**config.mk**
```make
export PLATFORM = ihp-sg13g2
export DESIGN_NAME = branch_resolve_unit
export DESIGN_NICKNAME = d
export VERILOG_FILES = /design/src/rtl/branch_resolve_unit.sv
export SDC_FILE = /design/constraint.sdc
export NUM_CORES = 1
export LEC_CHECK = 0
export BUFFER_PORTS_ARGS = -buffer_cell sg13g2_buf_2
export CAP_MARGIN = 20
export CORE_MARGIN = 22
export CORE_UTILIZATION = 50
export CTS_BUF_LIST = sg13g2_buf_16
export CTS_CLUSTER_DIAMETER = 50
export DETAILED_ROUTE_END_ITERATION = 16
export GPL_TIMING_DRIVEN = 0
export PLACE_DENSITY = 0.74
export SLEW_MARGIN = 20
export SYNTH_ARGS = -nofsm -noshare
export SYNTH_HDL_FRONTEND = slang
export SYNTH_SLANG_ARGS = --single-unit
```
**constraint.sdc**
```tcl
create_clock -name clk -period 10.1 [get_ports clk]
set_input_delay 0 -clock clk [delete_from_list [all_inputs] [get_ports clk]]
set_output_delay 0 -clock clk [all_outputs]
set_load 0.005 [all_outputs]
```
**src/rtl/branch_resolve_unit.sv**
```systemverilog
// Tracks predicted branches from fetch to execute; redirects and squashes on mispredict.
// Optional BRU_STATS_EN adds saturating branch/mispredict counters.
module branch_resolve_unit #(
   parameter int XLEN         = 32,
   parameter int DEPTH        = 4,
   parameter int FLUSH_CYCLES = 2
) (
   input  logic            clk,
   input  logic            rst,
   input  logic            pred_valid,
   input  logic            pred_taken,
   input  logic [XLEN-1:0] pred_pc,
   input  logic [XLEN-1:0] pred_target,
   input  logic            res_valid,
   input  logic            res_taken,
   input  logic [XLEN-1:0] res_target,
   output logic            full,
   output logic            empty,
   output logic            overflow,
   output logic            pcsel,
   output logic            redirect,
   output logic [XLEN-1:0] redirect_pc,
   output logic [1:0]      flush
`ifdef BRU_STATS_EN
   ,
   output logic [15:0]     br_count,
   output logic [15:0]     mp_count
`endif
);

   localparam int AW = $clog2(DEPTH);
   localparam int CW = AW + 1;

   typedef enum logic {S_IDLE, S_FLUSH} state_t;

   state_t          state, state_nx;
   logic [2:0]      cnt, cnt_nx;
   logic [AW-1:0]   wr_ptr, wr_ptr_nx;
   logic [AW-1:0]   rd_ptr, rd_ptr_nx;
   logic [CW-1:0]   count, count_nx;
   logic            overflow_nx, pcsel_nx, redirect_nx;
   logic [XLEN-1:0] redirect_pc_nx;
   logic [1:0]      flush_nx;

   logic [XLEN-1:0] pc_mem  [DEPTH];
   logic [XLEN-1:0] tgt_mem [DEPTH];
   logic            tkn_mem [DEPTH];

   logic            pop, push_req, push, mispredict;
   logic [XLEN-1:0] head_pc, head_target;
   logic            head_taken;

   assign full  = (count == CW'(DEPTH));
   assign empty = (count == '0);

   assign head_pc     = pc_mem[rd_ptr];
   assign head_target = tgt_mem[rd_ptr];
   assign head_taken  = tkn_mem[rd_ptr];

   // A pop frees a slot in the same cycle, so a push while full still lands.
   assign pop        = res_valid & ~empty;
   assign push_req   = pred_valid & (state == S_IDLE);
   assign push       = push_req & (~full | pop);
   assign mispredict = pop & ((head_taken != res_taken) |
                       (head_taken & res_taken & (head_target != res_target)));

   always_comb begin
      state_nx       = state;
      cnt_nx         = cnt;
      wr_ptr_nx      = wr_ptr + AW'(push);
      rd_ptr_nx      = rd_ptr + AW'(pop);
      count_nx       = count + CW'(push) - CW'(pop);
      overflow_nx    = overflow | (push_req & full & ~pop);
      pcsel_nx       = pop & res_taken;
      redirect_nx    = 1'b0;
      redirect_pc_nx = redirect_pc;
      flush_nx       = flush;
      unique case (state)
         S_IDLE: begin
            if (mispredict) begin
               redirect_nx    = 1'b1;
               redirect_pc_nx = res_taken ? res_target : head_pc + XLEN'(4);
               wr_ptr_nx      = '0;
               rd_ptr_nx      = '0;
               count_nx       = '0;
               flush_nx       = 2'b11;
               cnt_nx         = 3'(FLUSH_CYCLES - 1);
               state_nx       = S_FLUSH;
            end
         end
         S_FLUSH: begin
            if (cnt == 3'd0) begin
               flush_nx = 2'b00;
               state_nx = S_IDLE;
            end else begin
               cnt_nx = cnt - 3'd1;
            end
         end
         default: state_nx = S_IDLE;
      endcase
   end

   always_ff @(posedge clk or posedge rst) begin
      if (rst) begin
         state       <= S_IDLE;
         cnt         <= '0;
         wr_ptr      <= '0;
         rd_ptr      <= '0;
         count       <= '0;
         overflow    <= 1'b0;
         pcsel       <= 1'b0;
         redirect    <= 1'b0;
         redirect_pc <= '0;
         flush       <= 2'b00;
      end else begin
         state       <= state_nx;
         cnt         <= cnt_nx;
         wr_ptr      <= wr_ptr_nx;
         rd_ptr      <= rd_ptr_nx;
         count       <= count_nx;
         overflow    <= overflow_nx;
         pcsel       <= pcsel_nx;
         redirect    <= redirect_nx;
         redirect_pc <= redirect_pc_nx;
         flush       <= flush_nx;
      end
   end

   always_ff @(posedge clk or posedge rst) begin
      if (rst) begin
         for (int i = 0; i < DEPTH; i++) begin
            pc_mem[i]  <= '0;
            tgt_mem[i] <= '0;
            tkn_mem[i] <= 1'b0;
         end
      end else if (push) begin
         pc_mem[wr_ptr]  <= pred_pc;
         tgt_mem[wr_ptr] <= pred_target;
         tkn_mem[wr_ptr] <= pred_taken;
      end
   end

`ifdef BRU_STATS_EN
   always_ff @(posedge clk or posedge rst) begin
      if (rst) begin
         br_count <= '0;
         mp_count <= '0;
      end else begin
         if (pop && br_count != 16'hFFFF)
            br_count <= br_count + 16'd1;
         if (mispredict && mp_count != 16'hFFFF)
            mp_count <= mp_count + 16'd1;
      end
   end
`endif

endmodule

```
# After elaboration in Yosys (flattened, before gate mapping)
# Cells that the tools add are included.
[classes]
n_div = 0
n_eq_ne = 6
bitwise = 18
n_addsub = 6
order_cmp = 3
mux = 33
n_shift = 0
multipliers = 0
n_reduce_logical = 6
[op_table]
columns = ["operator", "count"]
rows = [
  ["$bwmux 128", 2],
  ["$mux 32", 6],
  ["$bmux 32 s2", 2],
  ["$demux 32 s2", 1],
  ["$add 32x3->32 const B", 1],
  ["$ne 32x32->1", 1],
  ["$mux 2", 6],
  ["$mux 3", 4],
  ["$and 1x1->1", 9],
  ["$ge 3x3->1 const B", 2],
  ["$logic_not 3->1", 2],
  ["$mux 1", 6],
  ["$not 2->3", 2],
  ["$pmux 3 s2", 1],
  ["$reduce_and 2->1", 3],
  ["$add 2x1->2", 2],
  ["$bwmux 4", 1],
  ["$ne 2x2->1 const B", 2],
  ["$not 1->1", 4],
  ["$pmux 2 s2", 1],
  ["$add 3x1->3", 1],
  ["$eq 3x3->1 const B", 1],
  ["$lt 3x1->1 const B", 1],
  ["$or 1x1->1", 3],
  ["8 further kinds", 8],
]
[totals]
regBits = 308
latch_bits = 0
romBits = 0
ram_bits = 0
n_memories = 0

# Longest topological paths before layout
# Gate-level depths: netlist of run 1.
[logic_depth]
ltp_word = 10
mapped_depth = 13
mapped_depth_nobuf = 8

# Worst setup path before layout of run 1
# OpenSTA, ideal clock, no wires.
[synth_path]
path_type = "register to register"
startpoint = "register rd_ptr[0]"
endpoint = "register redirect_pc[10]"
setup_time_ps = 122
arrival_ps = 1618
setup_slack_ps = 8361
path_buffers = 5
path_stages_with_launch = 13
t_required_ps = 9978
path_cell_list = "dfrbpq_1 > buf_16 > buf_16 > buf_16 > mux4_1 > xnor2_1 > nand4_1 > nor4_1 > nand3_1 > o21ai_1 > buf_4 > buf_8 > mux2_1"
[synth_between]
elab_chain_len = 9
elab_cells_between_ends = 19
[synth_rtl]
columns = ["item", "line_no", "text"]
rows = [
  ["start, declared", "39", "logic [AW-1:0] rd_ptr, rd_ptr_nx;"],
  ["start signal, assigned", "119", "rd_ptr <= rd_ptr_nx;"],
  ["$not 2->3 (implied by the code) *", "56, 57, 58", ""],
  ["branches (longest 8 deep; another with $add 32x3->32)", "n/a", ""],
  ["end signal, assigned", "124", "redirect_pc <= redirect_pc_nx;"],
  ["end, declared", "22", "output logic [XLEN-1:0] redirect_pc,"],
]
# Mark *: on every way between the ends. The select of a mux whose other input is x is not followed.
# A chain may end at the register's enable or synchronous reset.

# Final worst setup path of run 1
[layout_path]
startpoint = "register rd_ptr[0]"
endpoint = "register redirect_pc[7]"
# The elaborated chain is that of the path after synthesis.

==> impl_metrics.toml, run 1 <==
[cells_and_area]
layout-drive-gt1-share_pct = 18.09
fin_cells = 1426
diodes = 0
areaGrowthSynthToFinish_pct = 22.60
seqCellArea_um2 = 15040
final_area_um2 = 32640
multi_input_area_um2 = 10550
final.fill_count = 2311
nNetsFinal = 1505

[floorplan]
dieArea_um2 = 75490
rows = 60
dieHeight_um = 274.8
die_x_um = 274.8
initial_core_util_pct = 50.95
boundaryPins = 141
tap_cells = 0
core_um2 = 52250

[sta]
whs_ps = 31.07
rsz0062_at_grt = "false"
setup_ws_ps = 5707
slew_viol_final = 0
finalSetupViolCount = 0
hold_viol_final = 0
drv_fanout = 0
finalCritPeriodShare_pct = 43.49
fmax_mhz = 227.6
skew_ps = 8.175
worst_pin_slew_ps = 514.4
setup_tns_ps = 0
slew-limit-headroom_pct = 79.48
fin_crit_ps = 4393

[setup_path]
critPathTopFamily = "buffers and inverters"
path_class = "flop to flop"
crit_fanout = 8
critPathSlowestCell = "buf_1"
cp.buffers_inverters = 13
worst_setup_path_start_kind = "flop"
crit_chain = "buf_16 -> buf_16 -> buf_1 -> buf_8 -> buf_1 -> buf_4 -> buf_1 -> buf_4 -> buf_1 -> a21oi_1 -> nor4_1 -> nand3_1 -> o21ai_1 -> buf_4 -> buf_1 -> buf_8 -> buf_1 -> mux2_1"
cp-end-kind = "flop"
max_stage_delay_ps = 400
cp.arrival_ps = 4540
ff2ff_path_depth = 18
worstReg2RegStart = "rd_ptr[0]$_DFF_PP0_"
r2r_slack_ps = 5710
worst_path_most_repeated_cell = "buf_1"
r2r-end = "redirect_pc[7]$_DFFE_PP0P_"
cp.required_ps = 10250

[logic_synthesis]
yosys_most_used_dff = "dfrbpq_1"
synth_nets = 1133
yosysWarnings = 1
synth-seq-cells = 307
netlist_area_um2 = 26620
syn_avg_cell_area_um2 = 25.82
synth-seq-area-share_pct = 56.49
synth.distinct_cells = 32
synth_cells = 1031

[hold_path]
hold_path_class = "primary input to flop"
hold_end = "redirect_pc[15]$_DFFE_PP0P_"
hold_depth = 4
hold_path_startpoint = "res_target[15]"

[global_route]
grt_pass1_wl_mm = 84.61
antenna_found_initial = 0
grt-ovfl-total = 0
track_usage_pct = 9.897
grt_pass1_vias = 10490
grt_max_degree = 9

[detailed_routing]
routed-via-count = 9692
wl_per_cell_um = 40.45
wirelength_mm = 57.68
vias_per_cell = 6.797
ant_nets = 0
first_pass_iters = 6
drtIter0Drc = 380
drc_errors = 0

[place]
dp_hpwl_mm = 44.78
placed_area_um2 = 28690
dp_worst_setup_slack_ps = 5706
port_buffers = 140
place_congestion = 0.5244
placed_cells = 1280

[clock_network]
cts_setup_buffers = 0
cts_buffers = 55
cts.sinks = 307
htreeDepth = 3
insertion_delay_ps = 270
clock-root-buffer = "buf_16"
cts_tree = "built"
clockBufferDepth = 3
path_clk_slew_ps = 20

[power_and_ir_drop]
powerDensity_nw_per_um2 = 171.2
vdd_drop_max_uv = 2207
leakage_nw = 1537

[flow_run]
maxCapViolations = 0

[run_status]
status = "finished clean"
## cell type report
| type | instances | share of cell area (%) |
|---|---|---|
| sequential | 307 | 46.07 |
| multi-input combinational | 635 | 32.31 |
| timing repair buffer | 315 | 9.616 |
| clock buffer | 60 | 8.337 |
| buffer | 69 | 2.840 |
| clock inverter | 20 | 0.4836 |
| inverter | 20 | 0.3391 |
## layer usage
metal	routed length (um)	GRT usage [%]
Metal3	26860	16.48
Metal4	1833	0.3916
Metal5	8	0
Metal2	28970	23.45
## stage by stage
step	util, %	power [mW]
after floorplan	-	3.830
after global placement	53.38	4.239
after detailed placement	54.90	4.288
after CTS	62.47	5.590
after global routing	62.47	5.785
final	62.47	5.589
## tightest hold or removal path: stages
cell and delay (ps):
buf_2 70, nand2_1 40, o21ai_1 50, mux2_1 110
## logic make-up after synthesis
kind of cell	share of synthesized area, %
flops	56.49
xor+xnor	3.380
mux	29.33
simple gates	4.682
buf+inv	3.898
compound gates	2.221
## cells in the mapped netlist, types with 13 or more instances
master	n	share of area, %
xor2_1	36	2.0
xnor2_1	26	1.4
mux4_1	54	7.7
inv_1	19	0.39
mux2_1	317	22
nand2_1	53	1.4
nand3_1	14	0.48
buf_1	25	0.68
and2_1	13	0.44
dfrbpq_1	307	56
buf_2	23	0.78
o21ai_1	43	1.5
nor2_1	17	0.46
## cell usage in the layout, fill, tap and decap left out, types with 3 or more instances in the layout
master         synthesis  final
and4_1                10     10
a22oi_1                6      6
buf_2                 23    163
inv_1                 19     28
nor4_1                 7      7
o21ai_1               43     43
buf_8                 12     12
a21oi_1                6      6
mux4_1                54     54
nand2b_1               5      5
a21o_1                 3      3
dfrbpq_1             307    307
and2_1                13     13
buf_4                  5      5
nor2_1                17     17
mux2_1               317    317
inv_4                  0      8
nand3_1               14     14
a221oi_1               3      3
buf_1                 25    134
nand2_1               53     53
nor3_1                 6      6
xnor2_1               26     26
xor2_1                36     36
or2_1                  4      4
nand4_1                6      6
buf_16                 4     64
inv_2                  1      4
dlygate4sd3_1          0     66
## worst max-delay path by stage
stage / start / endpoint / slack, ps / cells past startpoint
2_1_floorplan: rst / cnt[0]$_DFFE_PP0P_ / 4720 / 1
3_3_place_gp: rst / tgt_mem[83]$_DFFE_PP0P_ / 2760 / 2
3_5_place_dp: rd_ptr[0]$_DFF_PP0_ / redirect_pc[14]$_DFFE_PP0P_ / 5710 / 18
4_1_cts: rd_ptr[0]$_DFF_PP0_ / redirect_pc[7]$_DFFE_PP0P_ / 5690 / 18
5_1_grt: rd_ptr[0]$_DFF_PP0_ / redirect_pc[13]$_DFFE_PP0P_ / 5470 / 18
6_report: rd_ptr[0]$_DFF_PP0_ / redirect_pc[7]$_DFFE_PP0P_ / 5710 / 18
## report_power, final
part           internal [mW]  total [mW]  switching, mW
registers               2.47        2.68          0.206
clock network          0.874        1.28          0.409
logic                  0.950        1.62          0.673
total                   4.30        5.59           1.29
## what timing repair did
action	in CTS	in global routing
hold buffers	66	0
gates resized for setup	0	0
hold endpoints to repair	261	0
## state kept, by name, indices dropped and copies added (netlist names), 2 cells and up
signal,count
pc_mem,128
tgt_mem,128
redirect_pc,32
tkn_mem,4
cnt,3
count,3
rd_ptr,2
wr_ptr,2
No activity file was read; power rests on OpenSTA's default activity.
==> run 2, diff against run 1 <==
Clock period 10.1 ns to 4.6 ns, I/O delays scaled along.
==> impl_metrics.toml, run 2 (synthesis gave the netlist of run 1 again) <==
[floorplan]
rows = 60
initial_core_util_pct = 50.95
tap_cells = 0
dieArea_um2 = 75490
boundaryPins = 141
die_x_um = 274.8
dieHeight_um = 274.8
core_um2 = 52250

[setup_path]
r2r_slack_ps = 420
crit_fanout = 8
crit_chain = "buf_16 -> buf_16 -> buf_2 -> buf_8 -> buf_1 -> buf_4 -> buf_1 -> buf_4 -> buf_1 -> a21oi_1 -> nor4_1 -> nand3_1 -> o21ai_1 -> buf_4 -> buf_1 -> buf_8 -> buf_1 -> mux2_1"
cp.arrival_ps = 4330
cp.buffers_inverters = 13
critPathTopFamily = "buffers and inverters"
path_class = "flop to flop"
max_stage_delay_ps = 380
worst_path_most_repeated_cell = "buf_1"
worst_setup_path_start_kind = "flop"
critPathSlowestCell = "buf_1"
cp-end-kind = "flop"
cp.required_ps = 4750

[sta]
rsz0062_at_grt = "false"
finalSetupViolCount = 0
slew-limit-headroom_pct = 78.76
whs_ps = 31.22
fmax_mhz = 239.2
setup_tns_ps = 0
worst_pin_slew_ps = 532.6
fin_crit_ps = 4180
drv_fanout = 0
slew_viol_final = 0
hold_viol_final = 0
setup_ws_ps = 420.0
skew_ps = 8.834
finalCritPeriodShare_pct = 90.87

[power_and_ir_drop]
leakage_nw = 1540
powerDensity_nw_per_um2 = 375.7
vdd_drop_max_uv = 6877

[detailed_routing]
wl_per_cell_um = 40.31
wl_metal2_mm = 29.11
first_pass_iters = 4
vias_per_cell = 6.815
routed-via-count = 9718
topRoutingLayerUsed = "Metal4"
drc_errors = 0
dr_wl_metal4_mm = 1.397
wirelength_mm = 57.49
drtIter0Drc = 445
wl_metal3_mm = 26.98
ant_nets = 0

[cells_and_area]
reg_top3 = "pc_mem x128, tgt_mem x128, redirect_pc x32"
areaGrowthSynthToFinish_pct = 22.50
nNetsFinal = 1505
diodes = 0
seqCellArea_um2 = 15040
layout-drive-gt1-share_pct = 17.81
final.fill_count = 2322
final_cell_mix = "317 x mux2_1, 307 x dfrbpq_1, 164 x buf_2, 136 x buf_1, 65 x dlygate4sd3_1"
fin_cells = 1426
layout_commonest_cell = "mux2_1"
multi_input_area_um2 = 10550

[place]
dp_worst_setup_slack_ps = 199.5
place_congestion = 0.5250
placed_cells = 1283
port_buffers = 140
dp_hpwl_mm = 44.52

[clock_network]
cts_buffers = 53
cts.sinks = 307
path_clk_slew_ps = 20
insertion_delay_ps = 270
clock-root-buffer = "buf_16"
cts_tree = "built"
htreeDepth = 3
cts_setup_buffers = 0
clockBufferDepth = 3

[flow_run]
maxCapViolations = 0

[run_status]
status = "finished clean"

[global_route]
grt_pass1_wl_mm = 84.91
antenna_found_initial = 0
track_usage_pct = 9.877
grt-ovfl-total = 0
grt_max_degree = 9
grt_pass1_vias = 10570

[hold_path]
hold_path_class = "primary input to flop"
run 2: what timing repair did:
action,4_1_cts,5_1_grt
hold buffers,65,0
endpoints found under the setup margin,0,22
gates resized for setup,0,1
hold endpoints to repair,260,0
run 2: area by class of cell:
cell class	instances	share of cell area [%]
Clock buffer	60	8.344
Clock inverter	18	0.3727
Buffer	69	2.843
Timing Repair Buffer	317	9.646
Multi-Input combinational cell	635	32.34
Inverter	20	0.3449
Sequential cell	307	46.11
run 2: worst paths after layout:
| path | start | endpoint | cells past startpoint |
|---|---|---|---|
| worst min register to register | overflow$_DFF_PP0_ | overflow$_DFF_PP0_ | 1 |
| worst max register to register | rd_ptr[0]$_DFF_PP0_ | redirect_pc[7]$_DFFE_PP0P_ | 18 |
| min in group asynchronous | rst | pc_mem[69]$_DFFE_PP0P_ | 5 |
| max in group asynchronous | rst | pc_mem[113]$_DFFE_PP0P_ | 7 |
| worst min-delay path | res_target[28] | redirect_pc[28]$_DFFE_PP0P_ | 4 |
| worst max-delay path | rd_ptr[0]$_DFF_PP0_ | redirect_pc[7]$_DFFE_PP0P_ | 18 |
run 2: stage by stage:
step | total power, mW | cell area [um^2] | util (%)
2_1_floorplan | 8.363 | 26630 | -
3_3_place_gp | 9.244 | 27900 | 53.39
3_5_place_dp | 9.407 | 28710 | 54.94
4_1_cts | 12.26 | 32610 | 62.41
5_1_grt | 12.69 | 32620 | 62.42
6_report | 12.25 | 32620 | 62.42
run 2: worst min-delay path: cells and delay by family:
| kind | cells | cell delay (ps) |
|---|---|---|
| AO/OA/AOI/OAI | 1 | 50 |
| AND/OR/NAND/NOR | 1 | 40 |
| multiplexers | 1 | 110 |
| buffers and inverters | 1 | 70 |
run 2: report_power, final:
part / total, mW / switching (mW) / internal, mW
Clock: 2.79 / 0.881 / 1.91
Sequential: 5.88 / 0.450 / 5.43
Combinational: 3.58 / 1.49 / 2.08
run 2: per-layer routing:
| layer | up-vias | GRT usage [%] |
|---|---|---|
| Metal2 | 4719 | 23.33 |
| Metal4 | 0 | 0.2043 |
| Metal3 | 177 | 16.65 |
| Metal5 | - | 0 |
| Metal1 | 4822 | - |
==> run 3, diff against run 2 <==
--- a/config.mk
+++ b/config.mk
@@ -7,3 +7,2 @@
 export LEC_CHECK = 0
-export BUFFER_PORTS_ARGS = -buffer_cell sg13g2_buf_2
 export CAP_MARGIN = 20
@@ -14,4 +13,5 @@
 export DETAILED_ROUTE_END_ITERATION = 16
+export DONT_BUFFER_PORTS = 1
 export GPL_TIMING_DRIVEN = 0
-export PLACE_DENSITY = 0.74
+export PLACE_DENSITY = 0.71
 export SLEW_MARGIN = 20
--- a/constraint.sdc
+++ b/constraint.sdc
@@ -3,2 +3,2 @@
 set_output_delay 0 -clock clk [all_outputs]
-set_load 0.005 [all_outputs]
+set_load 0.05 [all_outputs]
==> impl_metrics.toml, run 3 (synthesis gave the netlist of run 1 again) <==
[setup_path]
max_stage_delay_ps = 370
crit_chain = "buf_16 -> buf_16 -> buf_2 -> buf_8 -> buf_1 -> buf_4 -> buf_1 -> buf_4 -> buf_1 -> a22oi_1 -> nor4_1 -> nand3_1 -> o21ai_1 -> buf_4 -> buf_1 -> buf_8 -> buf_1 -> mux2_1"
cp.arrival_ps = 4310
worst_setup_path_start_kind = "flop"
worst_path_most_repeated_cell = "buf_1"
cp.buffers_inverters = 13
critPathTopFamily = "buffers and inverters"
critPathSlowestCell = "buf_1"
cp.required_ps = 4740
path_depth = 18
crit_fanout = 8
path_class = "flop to flop"
ff2ff_path_depth = 18
cp-end-kind = "flop"

[sta]
fmax_mhz = 240.1
hold_viol_final = 0
slew-limit-headroom_pct = 64.48
finalSetupViolCount = 0
fin_crit_ps = 4165
setup_ws_ps = 434.9
whs_ps = 40.51
finalCritPeriodShare_pct = 90.55
slew_viol_final = 0
rsz0062_at_grt = "false"
drv_fanout = 0
skew_ps = 5.056
worst_pin_slew_ps = 890.7
setup_tns_ps = 0

[cells_and_area]
fin_cells = 1312
areaGrowthSynthToFinish_pct = 19.50
nNetsFinal = 1396
layout-drive-gt1-share_pct = 8.918
diodes = 0
final_cell_mix = "317 x mux2_1, 307 x dfrbpq_1, 135 x buf_1, 97 x dlygate4sd3_1, 63 x buf_16"
reg_top3 = "pc_mem x128, tgt_mem x128, redirect_pc x32"
layout_commonest_cell = "mux2_1"
utilization_pct = 60.89

[power_and_ir_drop]
vdd_drop_max_uv = 6185
leakage_nw = 1576
powerDensity_nw_per_um2 = 387.9

[place]
place_congestion = 0.5209
dp_worst_setup_slack_ps = 177.2
dp_hpwl_mm = 44.34
placed_cells = 1142
port_buffers = 0

[floorplan]
boundaryPins = 141
rows = 60
core_um2 = 52250
tap_cells = 0
initial_core_util_pct = 50.95
die_x_um = 274.8
dieHeight_um = 274.8
dieArea_um2 = 75490

[clock_network]
cts.sinks = 307
clockBufferDepth = 3
path_clk_slew_ps = 20
htreeDepth = 3
cts_buffers = 53
cts_tree = "built"
insertion_delay_ps = 270
clock-root-buffer = "buf_16"

[detailed_routing]
routed-via-count = 9338
dr_wl_metal4_mm = 1.748
vias_per_cell = 7.117
first_pass_iters = 4
drc_errors = 0
ant_nets = 0
wirelength_mm = 57.64
wl_per_cell_um = 43.93
drtIter0Drc = 469
wl_metal2_mm = 28.81
wl_metal3_mm = 27.06

[run_status]
status = "finished clean"

[hold_path]
hold_path_class = "primary input to flop"
hold_depth = 4

[global_route]
grt_pass1_wl_mm = 83.93
grt_pass1_vias = 10120
track_usage_pct = 9.867
grt_max_degree = 9
antenna_found_initial = 0
grt-ovfl-total = 0

[flow_run]
maxCapViolations = 0
## run 3: cell count changes in the layout (fill, tap and decap cells not counted)
cell	change
inv_4	+4
inv_1	-8
buf_2	-140
dlygate4sd3_1	+32
buf_1	-1
buf_16	-1
## run 3: worst paths after layout
kind	endpoint	from	slack, ps
min in group asynchronous	pc_mem[95]$_DFFE_PP0P_	rst	240
worst min-delay path	count[0]$_DFF_PP0_	res_valid	40
worst min register to register	pc_mem[35]$_DFFE_PP0P_	pc_mem[35]$_DFFE_PP0P_	310
worst max-delay path	redirect_pc[24]$_DFFE_PP0P_	rd_ptr[0]$_DFF_PP0_	430
worst max register to register	redirect_pc[24]$_DFFE_PP0P_	rd_ptr[0]$_DFF_PP0_	430
max in group asynchronous	tgt_mem[4]$_DFFE_PP0P_	rst	3680
## run 3: per-stage QoR
step / power, mW / instance area, um^2
after global placement: 9.356 / 26630
final: 12.34 / 31820
after floorplan: 8.614 / 26630
after global routing: 12.77 / 31820
after CTS: 12.34 / 31810
after detailed placement: 9.501 / 27430
## run 3: cell type report
cell class | count | area, um^2
clock inverters | 14 | 121.6
fillers | 2359 | 20440
clock buffers | 59 | 2676
flip-flops and latches | 307 | 15040
multi-input cells | 635 | 10550
repair buffers | 208 | 2391
plain buffers | 69 | 927.2
inverters | 20 | 112.5
## run 3: tightest hold or removal path: cells and delay by family
kind / cells / cell delay [ps]
AOI/OAI and AO/OA: 1 / 80
xor gates and xnor gates: 1 / 60
and+or+nand+nor: 2 / 130
## run 3: timing repair
item / CTS / global route
hold buffers: 97 / 0
setup endpoints to repair: 0 / 16
hold endpoints to repair: 296 / 0
gates resized for setup: 0 / 1
setup buffers: 0 / 0
## run 3: metal layers
metal   vias to the layer above  global-route usage, %  part of all wire [%]
Metal3                      204                  16.48                    47
Metal2                     4542                  23.45                    50
Metal4                        2                 0.2497                   3.0
Metal1                     4590                      -                     -
Metal5                        -                      0                 0.047
## run 3: power breakdown
part | internal (mW) | total (mW) | switching, mW
logic | 2.00 | 3.43 | 1.43
clock network | 1.88 | 2.76 | 0.880
registers | 5.43 | 6.15 | 0.712
total | 9.32 | 12.3 | 3.02
